===== src/rtl/tx_pkg.sv =====
// Shared types and helpers for the keyed TX output stage.
//   tx_state_e  : envelope controller states
//   sat_signed(): clamp a signed value to a w-bit two's complement range
package tx_pkg;

   typedef enum logic [2:0] {
      IDLE,
      RAMP_UP,
      ON,
      HANG,
      RAMP_DOWN
   } tx_state_e;

   function automatic logic signed [31:0] sat_signed(
      input logic signed [31:0] x,
      input int                 w
   );
      logic signed [31:0] hi;
      logic signed [31:0] lo;
      hi = (32'sd1 <<< (w - 1)) - 32'sd1;
      lo = -(32'sd1 <<< (w - 1));
      if (x > hi) begin
         return hi;
      end else if (x < lo) begin
         return lo;
      end else begin
         return x;
      end
   endfunction

endpackage


===== src/rtl/tx_ramp_ctrl.sv =====
// Envelope controller: keying FSM, ramp prescaler, hang timer and env register.
// Ports:
//   clk          clock, rising edge
//   reset        synchronous, active-high
//   key          combined PTT / CW key request
//   hang_cycles  clocks to hold full envelope after release (sampled on ON->HANG)
//   state        current FSM state
//   env          envelope value, 0..2**RAMP_LOG2
//
// state     | meaning
// ----------+---------------------------------------------------------
// IDLE      | transmitter off, env=0
// RAMP_UP   | env climbs one step per prescaler tick toward ENV_MAX
// ON        | env held at ENV_MAX while key is down
// HANG      | key released, env held at ENV_MAX until hang timer expires
// RAMP_DOWN | env falls one step per tick toward 0
module tx_ramp_ctrl
   import tx_pkg::*;
#(
   parameter int RAMP_LOG2 = 8,
   parameter int RAMP_DIV  = 47,
   parameter int HANG_W    = 16
) (
   input  logic               clk,
   input  logic               reset,
   input  logic               key,
   input  logic [HANG_W-1:0]  hang_cycles,
   output tx_state_e          state,
   output logic [RAMP_LOG2:0] env
);

   localparam int PRE_W = (RAMP_DIV > 0) ? $clog2(RAMP_DIV + 1) : 1;
   localparam logic [RAMP_LOG2:0] ENV_MAX  = {1'b1, {RAMP_LOG2{1'b0}}};
   localparam logic [RAMP_LOG2:0] ENV_STEP = {{RAMP_LOG2{1'b0}}, 1'b1};
   localparam logic [PRE_W-1:0]   PRE_TC   = PRE_W'(RAMP_DIV);
   localparam logic [PRE_W-1:0]   PRE_ONE  = {{(PRE_W-1){1'b0}}, 1'b1};
   localparam logic [HANG_W-1:0]  HANG_ONE = {{(HANG_W-1){1'b0}}, 1'b1};

   tx_state_e          state_nxt;
   logic [RAMP_LOG2:0] env_nxt;
   logic [PRE_W-1:0]   presc;
   logic [PRE_W-1:0]   presc_nxt;
   logic [HANG_W-1:0]  hang_ctr;
   logic [HANG_W-1:0]  hang_nxt;
   logic               ramping;
   logic               tick;

   always_ff @(posedge clk) begin
      if (reset) begin
         state    <= IDLE;
         env      <= '0;
         presc    <= '0;
         hang_ctr <= '0;
      end else begin
         state    <= state_nxt;
         env      <= env_nxt;
         presc    <= presc_nxt;
         hang_ctr <= hang_nxt;
      end
   end

   always_comb begin
      state_nxt = state;
      env_nxt   = env;
      presc_nxt = '0;
      hang_nxt  = hang_ctr;
      ramping   = (state == RAMP_UP) || (state == RAMP_DOWN);
      tick      = (presc == PRE_TC);

      if (ramping) begin
         presc_nxt = tick ? '0 : presc + PRE_ONE;
      end

      // A key change always takes priority over a pending tick, so the
      // envelope reverses from its current value without a step.
      case (state)
         IDLE: begin
            if (key) state_nxt = RAMP_UP;
         end
         RAMP_UP: begin
            if (!key) begin
               state_nxt = RAMP_DOWN;
            end else if (env == ENV_MAX) begin
               state_nxt = ON;
            end else if (tick) begin
               env_nxt = env + ENV_STEP;
               if (env_nxt == ENV_MAX) state_nxt = ON;
            end
         end
         ON: begin
            if (!key) begin
               if (hang_cycles == '0) begin
                  state_nxt = RAMP_DOWN;
               end else begin
                  state_nxt = HANG;
                  hang_nxt  = hang_cycles;
               end
            end
         end
         HANG: begin
            if (hang_ctr != '0) hang_nxt = hang_ctr - HANG_ONE;
            if (key) begin
               state_nxt = ON;
            end else if (hang_ctr <= HANG_ONE) begin
               state_nxt = RAMP_DOWN;
            end
         end
         RAMP_DOWN: begin
            if (key) begin
               state_nxt = RAMP_UP;
            end else if (env == '0) begin
               state_nxt = IDLE;
            end else if (tick) begin
               env_nxt = env - ENV_STEP;
               if (env_nxt == '0) state_nxt = IDLE;
            end
         end
         default: begin
            state_nxt = IDLE;
            env_nxt   = '0;
         end
      endcase
   end

endmodule


===== src/rtl/tx_keying_shaper.sv =====
// Keyed TX output stage between the CORDIC upconverter and the DAC.
// Shapes the RF sample with a linear keying envelope, attenuates, saturates
// to the DAC width and drives a heartbeat LED.
// Ports:
//   clk          sample clock, rising edge
//   reset        synchronous, active-high
//   ptt          host PTT request
//   cw_key       CW key (ORed with ptt)
//   hang_cycles  clocks to hold full envelope after key release
//   in_data      signed RF sample, one per clock
//   out_data     signed DAC sample, 2-clock latency from in_data
//   tx_active    high while not idle (registered)
//   env_full     high in ON/HANG; PA/TR switching allowed only when low
//   led          heartbeat: fast bit while transmitting, slow bit when idle
module tx_keying_shaper
   import tx_pkg::*;
#(
   parameter int IN_W      = 16,
   parameter int DAC_W     = 12,
   parameter int SHIFT     = 2,
   parameter int RAMP_LOG2 = 8,
   parameter int RAMP_DIV  = 47,
   parameter int HANG_W    = 16,
   parameter int LED_FAST  = 24,
   parameter int LED_SLOW  = 26
) (
   input  logic                    clk,
   input  logic                    reset,
   input  logic                    ptt,
   input  logic                    cw_key,
   input  logic [HANG_W-1:0]       hang_cycles,
   input  logic signed [IN_W-1:0]  in_data,
   output logic signed [DAC_W-1:0] out_data,
   output logic                    tx_active,
   output logic                    env_full,
   output logic                    led
);

   localparam int PROD_W = IN_W + RAMP_LOG2 + 2;
   localparam int CTR_W  = LED_SLOW + 1;
   localparam int DROP   = RAMP_LOG2 + SHIFT;
   localparam logic [CTR_W-1:0] CTR_ONE = {{(CTR_W-1){1'b0}}, 1'b1};

   tx_state_e                state;
   logic [RAMP_LOG2:0]       env;
   logic                     key;
   logic signed [PROD_W-1:0] prod;
   logic [CTR_W-1:0]         led_ctr;

   assign key = ptt | cw_key;

   tx_ramp_ctrl #(
      .RAMP_LOG2 (RAMP_LOG2),
      .RAMP_DIV  (RAMP_DIV),
      .HANG_W    (HANG_W)
   ) u_ramp (
      .clk         (clk),
      .reset       (reset),
      .key         (key),
      .hang_cycles (hang_cycles),
      .state       (state),
      .env         (env)
   );

   // env is unsigned; the zero-extended copy keeps the multiply signed.
   // Dividing by 2**RAMP_LOG2 makes ENV_MAX an exact unity gain.
   always_ff @(posedge clk) begin
      if (reset) begin
         prod      <= '0;
         out_data  <= '0;
         tx_active <= 1'b0;
         env_full  <= 1'b0;
         led_ctr   <= '0;
      end else begin
         prod <= in_data * $signed({1'b0, env});
         if (state == IDLE) begin
            out_data <= '0;
         end else begin
            out_data <= DAC_W'(sat_signed(32'(prod >>> DROP), DAC_W));
         end
         tx_active <= (state != IDLE);
         env_full  <= (state == ON) || (state == HANG);
         led_ctr   <= led_ctr + CTR_ONE;
      end
   end

   assign led = tx_active ? led_ctr[LED_FAST] : led_ctr[LED_SLOW];

endmodule


===== config.mk =====
export PLATFORM = ihp-sg13g2
export DESIGN_NAME = tx_keying_shaper
export DESIGN_NICKNAME = d
export VERILOG_FILES = /design/src/rtl/tx_pkg.sv /design/src/rtl/tx_ramp_ctrl.sv /design/src/rtl/tx_keying_shaper.sv
export SDC_FILE = /design/constraint.sdc
export NUM_CORES = 1
export LEC_CHECK = 0
export BUFFER_PORTS_ARGS = -buffer_cell sg13g2_buf_2
export CAP_MARGIN = 20
export CORE_AREA = 25 25 284 287
export CTS_BUF_LIST = sg13g2_buf_8 sg13g2_buf_16
export DETAILED_ROUTE_END_ITERATION = 12
export DIE_AREA = 0 0 309 312
export GPL_TIMING_DRIVEN = 0
export HOLD_SLACK_MARGIN = 0.02
export PLACE_DENSITY_LB_ADDON = 0.1
export SYNTH_ARGS = -nofsm -noshare
export SYNTH_HDL_FRONTEND = slang
export SYNTH_SLANG_ARGS = --single-unit

===== constraint.sdc =====
create_clock -name clk -period 3.6 [get_ports clk]
set_clock_uncertainty 0.1 [all_clocks]
set_input_delay 0.18 -clock clk [delete_from_list [all_inputs] [get_ports clk]]
set_output_delay 0.18 -clock clk [all_outputs]
set_load 0.05 [all_outputs]

* Word-level counts from Yosys, hierarchy flattened
Index checks and enable logic that the tools add are counted.
Word-level totals: register bits 101, input bits 36, output and inout port bits 15, logic and storage cells 88
Cells by class: add/sub/neg operators 5, multiply operators 1, $lt $le $gt $ge 3, eq/ne operators 22, muxes and demuxes 28, bitwise gates (word level) 3, reduce and logical (&&, ||, !) cells 16
Operators by type and width (number):
- two-way mux 9 bit | 6
- two-way mux 16 bit | 3
- two-way mux 3 bit | 13
- one-hot mux 16 bit (2 select lines) | 1
- adder 27 x 1 -> 27 bit (second input constant) | 1
- one-hot mux 9 bit (3 select lines) | 1
- multiplier 16 x 10 -> 26 bit | 1
- equality test 9 bit (second input constant) | 2
- logical NOT 9 bit | 2
- greater-than comparator 16 x 12 -> 1 bit (second input constant) | 1
- less-or-equal comparator 16 x 1 -> 1 bit (second input constant) | 1
- logical NOT 16 bit | 1
- < comparator 16 x 12 -> 1 bit (second input constant) | 1
- nonzero test 16 bit | 1
- subtractor 16 x 1 -> 16 bit (second input constant) | 1
- one-hot mux 3 bit (5 select lines) | 1
- AND reduction 7 bit | 2
- two-way mux 12 bit | 1
- two-way mux 11 bit | 1
- inequality test 2 x 1 -> 1 bit (second input constant) | 5
- inequality test 2 bit (second input constant) | 5
- adder 9 x 1 -> 9 bit (second input constant) | 1
- OR reduction 3 bit | 3
- subtractor 9 x 1 -> 9 bit (second input constant) | 1
- other kinds (18) | 22

* Depth between registers and ports, before layout
Gate-level depths: netlist (run 1).
word-level depth 7, depth in mapped cells 28, gate-level depth less buffers 20

* Modules after synthesis
Synthesis (run 1) repeated with hierarchy kept, for this count alone.
Unflattened totals: cell total of the unflattened synthesis 1670, area total of the unflattened synthesis 20607.4 sq um
By module, submodules not included:
- tx_keying_shaper | times used 1, cells each 1346, area an instance 16084.6 sq um, sequential area each 2743.4 sq um
- tx_ramp_ctrl | times used 1, cells each 324, area an instance 4522.8 sq um, sequential area each 1665.6 sq um

* Least setup slack after synthesis (run 1)
No wires, ideal clock.
kind register to register, start point register u_ramp.env[5], end point register prod[22], setup time 0.122 ns, arrival time 3.032 ns, required time 3.378 ns, path slack 0.346 ns, stages on the path, launching flop included 27, path buffers 6, period minus slack after synthesis 3.254 ns, cell sequence dfrbpq_1 -> buf_16 -> buf_16 -> and2_1 -> buf_4 -> mux2_1 -> a221oi_1 -> a221oi_1 -> nor3_1 -> xnor2_1 -> o21ai_1 -> nand2_1 -> or2_1 -> and4_1 -> a21o_1 -> buf_4 -> o21ai_1 -> nand4_1 -> a221oi_1 -> or3_1 -> buf_2 -> o21ai_1 -> a21o_1 -> and2_2 -> buf_8 -> a221oi_1 -> mux2_1
On the way: cells in the longest elaborated chain, start to end 1
RTL lines:
- start: declaration | line tx_ramp_ctrl.sv:29 | output logic [RAMP_LOG2:0] env
- start signal: assignment | line tx_ramp_ctrl.sv:56 | env <= env_nxt;
- multiplier 16 x 10 -> 26 bit | line tx_keying_shaper.sv:75 | prod <= in_data * $signed({1'b0, env});
- end signal: assignment | line tx_keying_shaper.sv:75
- end: declaration | line tx_keying_shaper.sv:47 | logic signed [PROD_W-1:0] prod;
Every way passes these cells. A chain may end at the register's enable or synchronous reset.

* Worst setup path in the final report (run 1)
start point register u_ramp.env[1], end point register prod[22]
Same word-level chain as after synthesis.

==> impl_metrics.tcl, run 1 <==
set metrics [dict create \
    syn_to_final_growth_pct 19.5 \
    cts_sinks 90 \
    grt_pass1_vias 12200 \
    antenna_cells 0 \
    holdPathStages 3 \
    p_clk_frac 0.361 \
    clock_latency_ns 0.30 \
    dpl_cell_area_um2 22700 \
    synth_commonest_cells "245 x nand2_1, 182 x xnor2_1, 171 x nor2_1" \
    netlist_instances 1728 \
    totalWireLength_um 52200 \
    rsz0062_at_grt "yes" \
    routedLengthmetal2_um 27500 \
    num-fill-cells 4482 \
    synth_most_common_cell "nand2_1" \
    hpwl_um 42200 \
    ys_top_cells_by_area "dfrbpq_1 21%, xnor2_1 12%, nand2_1 8.4%, o21ai_1 6.8%, nor2_1 5.9%" \
    setup_tns_ns -0.0300 \
    vias 12200 \
    grt_usage 0.0706 \
    violations "max-fanout violations, negative setup slack" \
    leakage_nw 2670 \
    yosys_warnings 1 \
    die-area_um2 96400 \
    r2r_setup_slack_ns -0.03 \
    worst_pin_slew_ns 0.396 \
    io_pins 51 \
    cap_viol_max_count 0 \
    final_cells 2114 \
    core_um2 66400 \
    antenna_found_initial 0 \
    switching_share 0.201 \
    setup_slack_ns -0.0283 \
    cts_buffers 17 \
    die_w_um 309 \
    powerDensity_nw_per_um2 109 \
    min_from "hang_cycles[15]" \
    wl_metal4_um 1550 \
    min_path_type "in2reg" \
    period_share 1.01 \
    yosysTopAreaCell "dfrbpq_1" \
    drive_gt1_frac 0.126 \
    critPathBufInv 6 \
    critical_path_arrival_ns 3.71 \
    num_rows 68 \
    cpMaxStageDelayCell "mux2_1" \
    synth_flop_cell "dfrbpq_1" \
    fin_util 0.381 \
    synth_area_um2 21100 \
    cts-htree-levels 4 \
    synth-seq-cells 90 \
    r2r_start "u_ramp.env[1]" \
    drt-pass1-iter-count 4 \
    internal_power_mw 2.19 \
    p_comb_frac 0.131 \
    crit_required_ns 3.68 \
    critical_path.max_fanout 8 \
    slew_viol_final 0 \
    reg2reg_depth 26 \
    switchingPower_mw 0.552 \
    ys_seq_area_frac 0.209 \
    io_buffers 33 \
    nWellTaps 0 \
    finalHoldViolations 0 \
    hold_path_end "u_ramp.hang_ctr[15]" \
    worst_slew_margin_rel 0.842 \
    setup_viol 2 \
    grt_pass1_wl_um 80400 \
    grt_overflow_total 0 \
    drc 0 \
    cts.path.max_buffers 2 \
    crit_type "reg2reg" \
    worstReg2RegEnd "prod[22]" \
    wl_metal3_um 23200 \
    irDropWorstVdd_mv 2.82 \
    place.gp.congestion 0.469 \
    post_drt_wl_per_cell_um 24.7 \
    final_area_um2 25300 \
    highest_layer "Metal4" \
    crit_family "compound AO/OA/AOI/OAI gates" \
    p_seq_frac 0.508 \
    start_kind "flop" \
    die_y_um 312 \
    detail_route.vias_per_cell 5.78 \
    drv_fanout 1 \
    cts-root-buf "buf_8" \
    synth_cell_types 39 \
    final_nets 2146 \
    clk_pin_slew_ns 0.03 \
    tritoncts "done" \
    ant_nets 0 \
    fmax_mhz 276 \
    syn_area_per_cell_um2 12.2 \
    placedCellCount 1939 \
    post-route-min-period_ns 3.63 \
    grt_max_degree 17 \
    slowest_delay_ns 0.20 \
    synth.top_cell.area_share 0.209 \
    endpoint_kind "flop" \
    start_util 0.319 \
    drtIter0Drc 670 \
    status "finished with violations" \
    finalPower_mw 2.75 \
]
[sequential cells by signal, indices dropped and copies added (netlist names)]
| signal | flops |
|---|---|
| u_ramp.hang_ctr | 16 |
| tx_active | 1 |
| u_ramp.env | 9 |
| led_ctr | 27 |
| prod | 15 |
| env_full | 1 |
| u_ramp.presc | 6 |
| u_ramp.state | 3 |
| out_data | 12 |
[worst reg2reg max path: cells and delay by family, from the launching register on]
| family | cells | stage delay (ns) |
|---|---|---|
| muxes | 1 | 0.20 |
| and+or+nand+nor | 7 | 0.70 |
| AOI/OAI and AO/OA | 10 | 1.36 |
| xor gates and xnor gates | 2 | 0.29 |
| buffers and inverters | 6 | 0.65 |
| DFF | 1 | 0.18 |
[per-layer routing]
metal / global-route usage / vias to the layer above
Metal1: - / 6481
Metal2: 0.170 / 5505
Metal3: 0.117 / 236
Metal4: 0.00114 / 0
Metal5: 0 / -
[placed cells by master, fill, tap and decap left out, types with 9 or more instances in the layout]
cell type and n:
buf_16 30, xor2_1 55, buf_1 272, nand3b_1 13
nand3_1 32, buf_8 38, nand2b_1 60, a21oi_2 20
a21o_1 33, a221oi_1 24, mux2_1 24, nor2_1 167
inv_1 68, a22oi_1 63, o21ai_1 159, tiehi 90
nand2_2 28, a21oi_1 83, buf_4 23, buf_2 101
and2_1 46, nand2_1 225, and3_1 9, nor2b_1 32
xnor2_1 182, nand4_1 35, nor3_1 35, or2_1 28
dfrbpq_1 89
[through the flow]
step | hold WS, ns | setup WS [ns]
floorplan | 0.156 | 0.346
CTS | 0.0228 | -0.0321
global placement | 0.169 | -0.371
global route | 0.0515 | -0.375
finish | 0.0486 | -0.0283
detailed placement | 0.169 | -1.07
[what timing repair did]
item / in CTS / in global routing
endpoints found under the hold margin: 1 / 0
setup buffers: 129 / 43
hold buffers: 1 / 0
endpoints found under the setup margin: 11 / 10
pin swaps: 90 / 74
resized for setup: 108 / 44
[worst max path at each step]
| stage | slack, ns | from | to | cells after the start |
|---|---|---|---|---|
| after floorplan | 0.35 | u_ramp.env[5] | prod[22] | 26 |
| after global placement | -0.37 | u_ramp.env[5] | prod[22] | 26 |
| after detailed placement | -1.07 | u_ramp.env[1] | prod[22] | 27 |
| after CTS | -0.03 | u_ramp.env[5] | prod[22] | 27 |
| after global routing | -0.37 | u_ramp.env[1] | prod[22] | 26 |
| final | -0.03 | u_ramp.env[1] | prod[22] | 26 |
[final cells by class]
type | instances | area, um2 | share of cell area
plain buffers | 165 | 2190 | 0.0866
clock buffers | 17 | 749 | 0.0297
clock inverters | 6 | 32.7 | 0.00129
inverters | 66 | 367 | 0.0145
multi-input cells | 1397 | 14300 | 0.566
flip-flops and latches | 90 | 4410 | 0.175
tie cells | 90 | 653 | 0.0259
repair buffers | 283 | 2560 | 0.101
[cells by family after synthesis]
group                  synth area share
buffers and inverters             0.125
multiplexers                     0.0206
other                          0.000343
AND/OR/NAND/NOR                   0.300
flip-flops                        0.209
AO/OA/AOI/OAI                     0.183
XOR/XNOR                          0.163
[power by group through the flow]
stage | Combinational (mW) | Clock (mW) | Sequential, mW
floorplan | 0.235 | 0 | 1.41
global route | 0.402 | 1.06 | 1.40
global placement | 0.330 | 0 | 1.41
detailed placement | 0.350 | 0 | 1.41
finish | 0.361 | 0.990 | 1.39
CTS | 0.359 | 1.02 | 1.39
Note: power is estimated with default switching activity, not from simulation.
==> run 2, diff against run 1 <==
Settings changed: CORE_AREA 25 25 284 287 to 20 20 279 282, DIE_AREA 0 0 309 312 to 0 0 299 302.
==> impl_metrics.tcl, run 2 (synthesis results as in run 1) <==
set metrics [dict create \
    status "finished with violations" \
    violations "max-fanout violations, negative setup slack" \
    period_share 1.02 \
    critical_path.max_fanout 8 \
    syn_to_final_growth_pct 18.1 \
    detail_route.vias_per_cell 5.90 \
    slew_viol_final 0 \
    gr-usage-metal3 0.123 \
    cpMaxStageDelayCell "dfrbpq_2" \
    drt-pass1-iter-count 5 \
    holdPathStages 5 \
    grt_usage 0.0745 \
    p_clk_frac 0.360 \
    post-route-min-period_ns 3.68 \
    clk_pin_slew_ns 0.03 \
    crit_type "reg2reg" \
    rsz0062_at_grt "yes" \
    grt_pass1_vias 12000 \
    mostFrequentLayoutCells "248 x buf_1, 237 x nand2_1, 182 x xnor2_1" \
    place.gp.congestion 0.476 \
    gr-max-usage-layer "Metal2" \
    worst_slew_margin_rel 0.863 \
    critical_path_arrival_ns 3.77 \
    die_y_um 302 \
    cp.depth 34 \
    drtIter0Drc 581 \
    cap_viol_max_count 0 \
    powerDensity_nw_per_um2 110 \
    start_kind "flop" \
    cts_sinks 90 \
    slowest_delay_ns 0.24 \
    routedLengthmetal2_um 26600 \
    irDropWorstVdd_mv 3.34 \
    antenna_cells 0 \
    reg.largest.list "led_ctr (27), u_ramp.hang_ctr (16), prod (15)" \
    switchingPower_mw 0.552 \
    fin_util 0.376 \
    ant_nets 0 \
    cts-root-buf "buf_8" \
    drive_gt1_frac 0.117 \
    hpwl_um 42400 \
    io_pins 51 \
    drc 0 \
    crit_required_ns 3.69 \
    cts-htree-levels 4 \
    clock_latency_ns 0.31 \
    finalHoldViolations 0 \
    drv_fanout 1 \
    critical_path.most_common_cell "buf_1" \
    totalWireLength_um 51700 \
    p_seq_frac 0.508 \
    internal_power_mw 2.19 \
    regMostFlops "led_ctr" \
    largest_reg_flops 27 \
    setup_slack_ns -0.0787 \
    grt_overflow_total 0 \
    start_util 0.318 \
    switching_share 0.201 \
    tritoncts "done" \
    r2r_start "u_ramp.env[5]" \
    final_nets 2104 \
    fin_hold_ws_ns 0.0870 \
    die_w_um 299 \
    critPathBufInv 17 \
    grtUsagemetal4 0.00111 \
    seqCellArea_um2 4420 \
    wl_metal3_um 23400 \
    finalPower_mw 2.75 \
    io_buffers 33 \
    post_drt_wl_per_cell_um 24.9 \
    fmax_mhz 272 \
    grt_pass1_wl_um 79000 \
    nWellTaps 0 \
    vias 12200 \
    startpoint "u_ramp.env[5]" \
    multi_input_area_um2 14300 \
    crit_family "buffers and inverters" \
    layout_commonest_cell "buf_1" \
    setup_viol 4 \
    num-fill-cells 4478 \
    num_rows 68 \
    core_um2 66500 \
    die-area_um2 90300 \
    cts.path.max_buffers 2 \
    reg2reg_depth 34 \
    use_metal2 0.180 \
    min_path_type "in2reg" \
    worst_pin_slew_ns 0.344 \
    min_from "hang_cycles[12]" \
    leakage_nw 2710 \
    endpoint_kind "flop" \
    grt_max_degree 17 \
    antenna_found_initial 0 \
    wl_metal4_um 1580 \
    cts_buffers 17 \
    p_comb_frac 0.131 \
]
## run 2: cell types whose count changed in the layout (fill, tap and decap cells not counted), moves of 4 or more
cell	delta
buf_2	-15
buf_1	-24
nand2_1	+12
nand2_2	-12
buf_16	+7
buf_8	-14
dfrbpq_1	-4
dfrbpq_2	+4
## run 2: cell type report
| class | count | area share |
|---|---|---|
| multi-input combinational | 1397 | 0.571 |
| sequential | 90 | 0.177 |
| timing repair buffer | 241 | 0.0926 |
| buffer | 165 | 0.0870 |
| clock buffer | 17 | 0.0300 |
| tie | 90 | 0.0262 |
| inverter | 66 | 0.0146 |
| clock inverter | 6 | 0.00131 |
## run 2: tightest hold or removal path, delay by kind of cell
kind	cells	cell delay (ns)
AO/OA/AOI/OAI	2	0.14
AND/OR/NAND/NOR	2	0.07
buffers and inverters	1	0.06
## run 2: repair_timing
item,CTS,global route
pin swaps,73,45
hold buffers,0,2
endpoints found under the hold margin,0,2
setup buffers,82,38
gates resized for setup,102,26
endpoints found under the setup margin,11,9
## run 2: final timing paths
check,end,slack [ns]
hold reg to reg,out_data[7],0.17
hold / removal,u_ramp.hang_ctr[12],0.09
setup / recovery,prod[22],-0.08
setup reg to reg,prod[22],-0.08
## run 2: per-stage QoR
step	instances	area (um2)	TNS [ns]	worst slack, ns
after floorplan	1817	21800	0	0.346
after global placement	1850	22100	-2.89	-0.544
after detailed placement	1939	22700	-8.34	-1.13
after CTS	2034	24600	-0.0554	-0.0343
after global routing	2072	25000	-2.61	-0.336
final	2072	25000	-0.113	-0.0787
## run 2: layer usage
layer / share of wire / vias up
Metal2: 0.52 / 5538
Metal4: 0.030 / 8
Metal5: 0.00079 / -
Metal3: 0.45 / 266
Metal1: - / 6403
## run 2: power groups by stage
stage               clock network, mW  registers [mW]  logic [mW]
finish                          0.989            1.40       0.361
global route                     1.06            1.40       0.399
CTS                              1.02            1.39       0.357
detailed placement                  0            1.41       0.352
global placement                    0            1.41       0.327
floorplan                           0            1.41       0.235
==> run 3, diff against run 2 <==
Settings changed: MAX_ROUTING_LAYER set to Metal4, PLACE_DENSITY_LB_ADDON 0.1 to 0.2.
==> impl_metrics.tcl, run 3 (synthesis results as in run 1) <==
set metrics [dict create \
    die_y_um 302 \
    vias 12300 \
    status "finished with violations" \
    hpwl_um 40800 \
    finalHoldViolations 0 \
    post-route-min-period_ns 3.68 \
    start_kind "flop" \
    powerDensity_nw_per_um2 110 \
    post_drt_wl_per_cell_um 23.9 \
    critical_path.most_common_cell "xnor2_1" \
    endpoint_kind "flop" \
    cts-htree-levels 4 \
    grt_usage 0.0993 \
    antenna_cells 0 \
    setup_viol 3 \
    syn_to_final_growth_pct 17.1 \
    crit_required_ns 3.65 \
    final_nets 2110 \
    slowest_delay_ns 0.19 \
    die_w_um 299 \
    grt_overflow_total 0 \
    cts_buffers 17 \
    largest_reg_flops 27 \
    drtIter0Drc 707 \
    period_share 1.02 \
    cts_sinks 90 \
    holdPathStages 3 \
    critical_path_arrival_ns 3.73 \
    leakage_nw 2720 \
    mostFrequentLayoutCells "257 x buf_1, 239 x nand2_1, 182 x xnor2_1" \
    regMostFlops "led_ctr" \
    finalPower_mw 2.74 \
    antenna_found_initial 0 \
    clk_pin_slew_ns 0.03 \
    irDropWorstVdd_mv 2.33 \
    place.gp.congestion 0.594 \
    cts-root-buf "buf_8" \
    drv_fanout 1 \
    r2r_start "u_ramp.env[4]" \
    totalWireLength_um 49800 \
    start_util 0.318 \
    setup_slack_ns -0.0773 \
    grt_pass1_wl_um 78000 \
    min_path_type "in2reg" \
    core_um2 66500 \
    drt-pass1-iter-count 5 \
    worstReg2RegEnd "prod[21]" \
    cts.path.max_buffers 2 \
    pre_cts_slack_ns -1.03 \
    cap_viol_max_count 0 \
    io_pins 51 \
    nWellTaps 0 \
    die-area_um2 90300 \
    num_rows 68 \
    ant_nets 0 \
    reg2reg_depth 29 \
    critical_path.max_fanout 8 \
    setup_tns_ns -0.139 \
    worst_pin_slew_ns 0.419 \
    fmax_mhz 272 \
    num-fill-cells 4439 \
    cpMaxStageDelayCell "dfrbpq_1" \
    clock_latency_ns 0.29 \
    drc 0 \
    violations "max-fanout violations, negative setup slack" \
    crit_type "reg2reg" \
    io_buffers 33 \
    hold_path_end "u_ramp.hang_ctr[15]" \
    detail_route.vias_per_cell 5.92 \
    grt_max_degree 17 \
    worst_slew_margin_rel 0.833 \
    slew_viol_final 0 \
    rsz0062_at_grt "yes" \
    r2r_setup_slack_ns -0.08 \
    layout_commonest_cell "buf_1" \
    tritoncts "done" \
    min_from "hang_cycles[15]" \
    grt_pass1_vias 12200 \
    reg.largest.list "led_ctr (27), u_ramp.hang_ctr (16), prod (15)" \
    drive_gt1_frac 0.106 \
]
-- run 3: changes by cell type in the layout (fill, tap and decap cells not counted), sizes merged --
cell         change
buf              +7
dlygate4sd3      -1
-- run 3: worst max-delay path: cells and delay by family (launching register included) --
kind,cells,cell delay [ns]
buffers and inverters,10,1.12
xor gates and xnor gates,6,0.74
muxes,1,0.16
AOI/OAI and AO/OA,6,0.62
and+or+nand+nor,6,0.59
DFF,1,0.19
-- run 3: how the worst max path moves through the flow --
stage | endpoint | depth (start not counted) | startpoint
6_report | prod[21] | 29 | u_ramp.env[4]
5_1_grt | prod[22] | 26 | u_ramp.env[7]
4_1_cts | prod[22] | 27 | u_ramp.env[5]
3_5_place_dp | prod[22] | 27 | u_ramp.env[1]
3_3_place_gp | prod[22] | 24 | u_ramp.env[5]
2_1_floorplan | prod[22] | 26 | u_ramp.env[5]
-- run 3: layout make-up --
type,instances,area (um2),area share
clock buffers,17,749,0.0303
multi-input cells,1397,14200,0.574
inverters,66,363,0.0147
tie cells,90,653,0.0264
clock inverters,6,32.7,0.00132
plain buffers,167,2160,0.0873
flip-flops and latches,90,4410,0.178
repair buffers,245,2180,0.0882
-- run 3: per-layer routing --
| layer | vias to the layer above | global-route usage | routed length, um |
|---|---|---|---|
| Metal1 | 6409 | - | - |
| Metal2 | 5582 | 0.181 | 26500 |
| Metal3 | 318 | 0.112 | 21500 |
| Metal4 | 0 | 0.00106 | 1720 |
| Metal5 | - | - | 0 |
-- run 3: per-stage QoR --
stage,hold WS [ns],instance area [um2],utilization,instances
after global placement,0.169,22100,0.332,1850
after detailed placement,0.168,22700,0.342,1939
after floorplan,0.156,21800,-,1817
after CTS,0.0397,24500,0.369,2051
final,0.0563,24800,0.372,2078
after global routing,0.0409,24800,0.372,2078
-- run 3: power breakdown --
| part | internal [mW] | switching, mW |
|---|---|---|
| Sequential | 1.39 | 0.00932 |
| Clock | 0.669 | 0.316 |
| Combinational | 0.133 | 0.220 |
-- run 3: timing repair --
action	CTS	global route
endpoints found under the hold margin	1	0
endpoints found under the setup margin	10	9
setup buffers	97	32
hold buffers	1	0
pin swaps	76	39
resized for setup	93	9
